--- config.mk ---
export PLATFORM = ihp-sg13g2
export DESIGN_NAME = load_store_unit_flat
export DESIGN_NICKNAME = d
export VERILOG_FILES = /design/src/rtl/load_store_unit_if.sv /design/src/rtl/load_store_unit.sv /design/src/flat_wrapper.sv
export SDC_FILE = /design/constraint.sdc
export NUM_CORES = 1
export LEC_CHECK = 0
export ABC_AREA = 1
export BUFFER_PORTS_ARGS = -buffer_cell sg13g2_buf_2
export CORE_MARGIN = 20
export CORE_UTILIZATION = 35
export DETAILED_ROUTE_END_ITERATION = 16
export PLACE_DENSITY_LB_ADDON = 0.1
export SLEW_MARGIN = 20
export SYNTH_ARGS = -nofsm -noshare
export SYNTH_HDL_FRONTEND = slang
export SYNTH_SLANG_ARGS = --single-unit
--- constraint.sdc ---
create_clock -name clk -period 1.55 [get_ports clk]
set_input_delay 0.3875 -clock clk [delete_from_list [all_inputs] [get_ports clk]]
set_output_delay 0.3875 -clock clk [all_outputs]
set_load 0.02 [all_outputs]
--- src/rtl/load_store_unit_if.sv ---
// load_store_unit_if: datapath request/response and data-memory port bundle
interface load_store_unit_if #(parameter int DATA_WIDTH = 32);
  logic                  req_valid;
  logic                  req_ready;
  logic                  req_write;
  logic [1:0]            req_size;
  logic                  req_unsigned;
  logic [DATA_WIDTH-1:0] req_addr;
  logic [DATA_WIDTH-1:0] req_wdata;
  logic                  resp_valid;
  logic [DATA_WIDTH-1:0] resp_rdata;
  logic                  resp_error;
  logic [DATA_WIDTH-1:0] mem_address;
  logic [DATA_WIDTH-1:0] mem_write_data;
  logic                  mem_write;
  logic                  mem_read;
  logic [DATA_WIDTH-1:0] mem_read_data;
  modport slave (
    input  req_valid, req_write, req_size, req_unsigned, req_addr, req_wdata, mem_read_data,
    output req_ready, resp_valid, resp_rdata, resp_error, mem_address, mem_write_data, mem_write, mem_read
  );
  modport master (
    output req_valid, req_write, req_size, req_unsigned, req_addr, req_wdata, mem_read_data,
    input  req_ready, resp_valid, resp_rdata, resp_error, mem_address, mem_write_data, mem_write, mem_read
  );
endinterface

--- src/rtl/load_store_unit.sv ---
// load_store_unit: byte/half/word loads and stores over a word-addressed memory, sub-word stores by read-modify-write
module load_store_unit #(parameter int DATA_WIDTH = 32) (
  input logic clk,
  input logic reset,
  load_store_unit_if.slave bus
);
  typedef enum logic [1:0] {IDLE, READ, WRITE, RESP} lsuState;
  lsuState state, nextState;
  logic [DATA_WIDTH-1:0] addrReg, wdataReg, mergeReg, rdataReg;
  logic [DATA_WIDTH-1:0] loadData, mergeData, laneMask, laneData;
  logic [1:0] sizeReg;
  logic unsReg, writeReg, errorReg, accept, misaligned;
  logic [7:0] byteSel;
  logic [15:0] halfSel;
  assign accept = state == IDLE && bus.req_valid;
  assign misaligned = bus.req_size == 2'b11 || (bus.req_size == 2'b01 && bus.req_addr[0]) ||
                      (bus.req_size == 2'b10 && bus.req_addr[1:0] != 2'b00);
  // state register; reset aborts any request in flight
  always_ff @(posedge clk) begin
    if (reset) state <= IDLE;
    else state <= nextState;
  end
  // next state: word stores skip the read, sub-word stores read then write
  always_comb begin
    nextState = state;
    unique case (state)
      IDLE:  if (accept) nextState = misaligned ? RESP : (bus.req_write && bus.req_size == 2'b10) ? WRITE : READ;
      READ:  nextState = writeReg ? WRITE : RESP;
      WRITE: nextState = RESP;
      RESP:  nextState = IDLE;
    endcase
  end
  // outputs; memory strobes are gated by reset so an aborted store never writes
  always_comb begin
    bus.req_ready = state == IDLE;
    bus.resp_valid = state == RESP;
    bus.resp_rdata = rdataReg;
    bus.resp_error = errorReg;
    bus.mem_read = !reset && state == READ;
    bus.mem_write = !reset && state == WRITE;
    bus.mem_write_data = state == WRITE ? (sizeReg == 2'b10 ? wdataReg : mergeReg) : '0;
    bus.mem_address = {addrReg[DATA_WIDTH-1:2], 2'b00};
  end
  // lane extraction for loads and lane merge for sub-word stores
  always_comb begin
    byteSel = bus.mem_read_data[{addrReg[1:0], 3'b000} +: 8];
    halfSel = bus.mem_read_data[{addrReg[1], 4'b0000} +: 16];
    loadData = sizeReg == 2'b00 ? {{24{~unsReg & byteSel[7]}}, byteSel} :
               sizeReg == 2'b01 ? {{16{~unsReg & halfSel[15]}}, halfSel} : bus.mem_read_data;
    laneMask = sizeReg == 2'b00 ? 32'h0000_00FF << {addrReg[1:0], 3'b000} : 32'h0000_FFFF << {addrReg[1], 4'b0000};
    laneData = sizeReg == 2'b00 ? {4{wdataReg[7:0]}} : {2{wdataReg[15:0]}};
    mergeData = (bus.mem_read_data & ~laneMask) | (laneData & laneMask);
  end
  // request latch, RMW merge word and response registers held until the next response
  always_ff @(posedge clk) begin
    if (reset) begin
      addrReg <= '0;
      wdataReg <= '0;
      sizeReg <= '0;
      unsReg <= 1'b0;
      writeReg <= 1'b0;
      mergeReg <= '0;
      rdataReg <= '0;
      errorReg <= 1'b0;
    end else begin
      if (accept) begin
        addrReg <= bus.req_addr;
        wdataReg <= bus.req_wdata;
        sizeReg <= bus.req_size;
        unsReg <= bus.req_unsigned;
        writeReg <= bus.req_write;
        if (misaligned) begin
          rdataReg <= '0;
          errorReg <= 1'b1;
        end
      end
      if (state == READ && !writeReg) begin
        rdataReg <= loadData;
        errorReg <= 1'b0;
      end
      if (state == READ && writeReg) mergeReg <= mergeData;
      if (state == WRITE) begin
        rdataReg <= '0;
        errorReg <= 1'b0;
      end
    end
  end
endmodule

--- src/flat_wrapper.sv ---
// flat-port wrapper written by rule: the top's interface ports become plain ports
module load_store_unit_flat 
#(parameter int DATA_WIDTH = 32)
  (clk, reset, bus_req_valid, bus_req_write, bus_req_size, bus_req_unsigned, bus_req_addr, bus_req_wdata, bus_mem_read_data, bus_req_ready, bus_resp_valid, bus_resp_rdata, bus_resp_error, bus_mem_address, bus_mem_write_data, bus_mem_write, bus_mem_read);
  load_store_unit_if #(.DATA_WIDTH(DATA_WIDTH)) bus_i ();
  input logic clk;
  input logic reset;
  input wire logic [$bits(bus_i.req_valid)-1:0] bus_req_valid;
  input wire logic [$bits(bus_i.req_write)-1:0] bus_req_write;
  input wire logic [$bits(bus_i.req_size)-1:0] bus_req_size;
  input wire logic [$bits(bus_i.req_unsigned)-1:0] bus_req_unsigned;
  input wire logic [$bits(bus_i.req_addr)-1:0] bus_req_addr;
  input wire logic [$bits(bus_i.req_wdata)-1:0] bus_req_wdata;
  input wire logic [$bits(bus_i.mem_read_data)-1:0] bus_mem_read_data;
  output wire logic [$bits(bus_i.req_ready)-1:0] bus_req_ready;
  output wire logic [$bits(bus_i.resp_valid)-1:0] bus_resp_valid;
  output wire logic [$bits(bus_i.resp_rdata)-1:0] bus_resp_rdata;
  output wire logic [$bits(bus_i.resp_error)-1:0] bus_resp_error;
  output wire logic [$bits(bus_i.mem_address)-1:0] bus_mem_address;
  output wire logic [$bits(bus_i.mem_write_data)-1:0] bus_mem_write_data;
  output wire logic [$bits(bus_i.mem_write)-1:0] bus_mem_write;
  output wire logic [$bits(bus_i.mem_read)-1:0] bus_mem_read;
  assign bus_i.req_valid = bus_req_valid;
  assign bus_i.req_write = bus_req_write;
  assign bus_i.req_size = bus_req_size;
  assign bus_i.req_unsigned = bus_req_unsigned;
  assign bus_i.req_addr = bus_req_addr;
  assign bus_i.req_wdata = bus_req_wdata;
  assign bus_i.mem_read_data = bus_mem_read_data;
  assign bus_req_ready = bus_i.req_ready;
  assign bus_resp_valid = bus_i.resp_valid;
  assign bus_resp_rdata = bus_i.resp_rdata;
  assign bus_resp_error = bus_i.resp_error;
  assign bus_mem_address = bus_i.mem_address;
  assign bus_mem_write_data = bus_i.mem_write_data;
  assign bus_mem_write = bus_i.mem_write;
  assign bus_mem_read = bus_i.mem_read;
  load_store_unit #(.DATA_WIDTH(DATA_WIDTH)) u_core (.clk(clk), .reset(reset), .bus(bus_i));
endmodule
==> impl_metrics.py <==
metrics = {
    "route": {
        "wirelength_mm": 37.3,
        "post-route-drc-count": 0,
        "vias": 7577,
        "drtIter0Drc": 386,
        "ant_nets": 0,
        "post_drt_wl_per_cell_um": 26.4,
        "dr.pass1.iters": 5,
        "vias_per_cell": 5.35,
    },
    "worst_setup_path": {
        "path_common_cell": "buf_8",
        "arrival_ps": 1190,
        "endpoint_kind": "output port",
        "path_cells": "inv_4, nor2_2, buf_8, buf_4, o21ai_1, a21oi_2, buf_8",
        "critPathMaxStageDelay_ps": 190,
        "cp.required_ps": 1160,
        "path_delay_family": "buffers and inverters",
        "timing.critical_path.buf_inv": 4,
        "path_max_fanout": 7,
        "cp_slowest_cell": "dfrbpq_2",
        "rrSetupSlack_ps": 140,
        "cp-start-kind": "register",
        "critPathKind": "reg -> out",
    },
    "clock_network": {
        "cts_buffers": 49,
        "holdBufCountCts": 0,
        "clock_sinks": 135,
        "htreeDepth": 5,
        "cts_buffer_depth": 3,
        "path_clk_slew_ps": 30,
        "cts_tree": "done",
        "insertion_delay_ps": 390,
        "clockRootBuffer": "buf_8",
    },
    "logic_synthesis": {
        "ys_top_cells_by_count": "147 x a21oi_1, 146 x o21ai_1, 135 x dfrbpq_1",
        "yosysTopAreaCell": "dfrbpq_1",
        "ys.flop_type": "dfrbpq_1",
        "synth.ff_latch_count": 135,
        "synthCells": 993,
        "syn_area_per_cell_um2": 14.3,
        "synth_top_area_share_pct": 46.5,
        "yosysWarnings": 1,
        "synth.most_common_cell": "a21oi_1",
        "synth_area_leaders": "dfrbpq_1 47%, a21oi_1 9.4%, o21ai_1 9.3%",
        "synth_area_um2": 14200,
        "ys_seq_area_share_pct": 46.5,
        "ys_types": 26,
    },
    "sta": {
        "rsz0062_at_grt": "true",
        "setup_tns_ps": -69.3,
        "relSlewSlack_pct": 90.4,
        "skew_ps": 22.5,
        "drv_fanout": 1,
        "setup_viol": 4,
        "hold_viol_final": 0,
        "timing.fmax_mhz": 634,
        "setup_ws_ps": -27.5,
        "worst_slew_pin_slew_ps": 241,
        "finalCritPeriodShare_pct": 102,
        "period_needed_ps": 1580,
        "slew_violations": 0,
    },
    "flow_run": {
        "maxCapViolCount": 0,
    },
    "worst_hold_path": {
        "hold_path_class": "in -> reg",
    },
    "floorplanning": {
        "die_h_um": 242,
        "rows": 52,
        "core-area_um2": 39500,
        "ios": 204,
        "taps": 0,
        "die_area_um2": 58400,
        "die_w_um": 242,
        "initial_core_util_pct": 36.0,
    },
    "grt": {
        "grt_pass1_wl_mm": 55.4,
        "grt_usage_pct": 8.41,
        "grt_pass1_vias": 7995,
        "grt_remaining_overflow": 0,
        "grt_max_degree": 17,
        "antenna_found_initial": 0,
    },
    "power_and_ir_drop": {
        "p_leak_nw": 1390,
        "vdd_drop_max_mv": 18.8,
        "powerDensity_nw_per_um2": 624,
        "p_total_mw": 11.7,
    },
    "place": {
        "place_congestion": 0.571,
        "dp.cells": 1357,
        "dp_hpwl_mm": 30.8,
        "dpl_cell_area_um2": 17000,
        "dp_slack_ps": 151,
        "portBuffers": 201,
    },
    "cells_and_area": {
        "fin_cells": 1415,
        "antenna_cells": 0,
        "fin_area_um2": 18800,
        "fill_cells": 2500,
        "layout.nets": 1513,
        "area_growth_pct": 32.2,
        "drive_gt1_share_pct": 28.1,
    },
    "run_status": {
        "status": "finished with violations",
        "violations": "max-fanout violations, negative setup slack",
    },
}
==> stage by stage <==
step	hold slack, ps	util (%)
after global placement	275	43.0
after detailed placement	278	43.0
after floorplan	264	-
after global routing	177	47.6
after CTS	194	47.1
final	214	47.6
==> worst paths after layout <==
kind / start / end / cells after the start
worst max-delay path: u_core.sizeReg[1] / bus_mem_write_data[8] / 7
worst min-delay path: bus_req_wdata[16] / u_core.wdataReg[16] / 3
worst max register to register: u_core.sizeReg[1] / u_core.mergeReg[31] / 8
worst min register to register: u_core.addrReg[2] / u_core.addrReg[2] / 2
==> layout by cell type, fill, tap and decap left out, types with 34 or more instances in the layout <==
cell type and n:
nand2_1 106, inv_1 108, buf_1 96, a21oi_1 141, tiehi 135, dfrbpq_1 132, buf_2 223, o21ai_1 146
nand3_1 75, buf_8 46, nand2_2 55, nor2_1 34
==> area by class of cell <==
type	instances	area (um^2)	area share, %
multi-input cells	638	5850	31.1
inverters	109	626	3.33
repair buffers	340	3170	16.9
clock inverters	7	38.1	0.203
flip-flops and latches	135	6620	35.2
tie cells	137	994	5.29
clock buffers	49	1500	8.00
==> kinds of logic after synthesis <==
| kind of cell | synth area share [%] |
|---|---|
| AND/OR/NAND/NOR | 19.0 |
| other | 0.102 |
| AO/OA/AOI/OAI | 21.9 |
| buffers and inverters | 12.5 |
| flip-flops | 46.5 |
==> report_power, final <==
part / total, mW / internal [mW] / switching (mW)
logic: 2.02 / 0.732 / 1.28
registers: 5.32 / 5.19 / 0.129
clock network: 4.39 / 3.07 / 1.32
total: 11.7 / 9.00 / 2.73
==> worst register-to-register path, stage by stage (launching register included) <==
cell      delay, ps
dfrbpq_2        190
buf_1           150
nor2_2          190
buf_1           200
nand2_1          80
o21ai_1          90
o21ai_1         170
a21oi_2         150
nor2_1           60
==> what timing repair did <==
action / CTS / global route
setup buffers: 0 / 2
endpoints found under the setup margin: 32 / 34
gates resized for setup: 27 / 18
pin swaps: 1 / 5
==> state kept, by name, summed over array words and instances (netlist names) <==
register / count
u_core.sizeReg: 2
u_core.mergeReg: 32
u_core.wdataReg: 32
u_core.bus.resp_error: 1
u_core.state: 2
u_core.addrReg: 32
u_core.writeReg: 1
u_core.bus.resp_rdata: 32
u_core.unsReg: 1
==> routing by layer <==
metal / routed length [um] / vias to the layer above / track usage (%) / part of all wire (%)
Metal1: - / 4068 / - / -
Metal2: 19400 / 3401 / 20.2 / 52
Metal3: 17200 / 106 / 14.0 / 46
Metal4: 776 / 2 / 0 / 2.1
Metal5: 1 / - / 0 / 0.0027
Note: power is estimated with default switching activity, not from simulation.
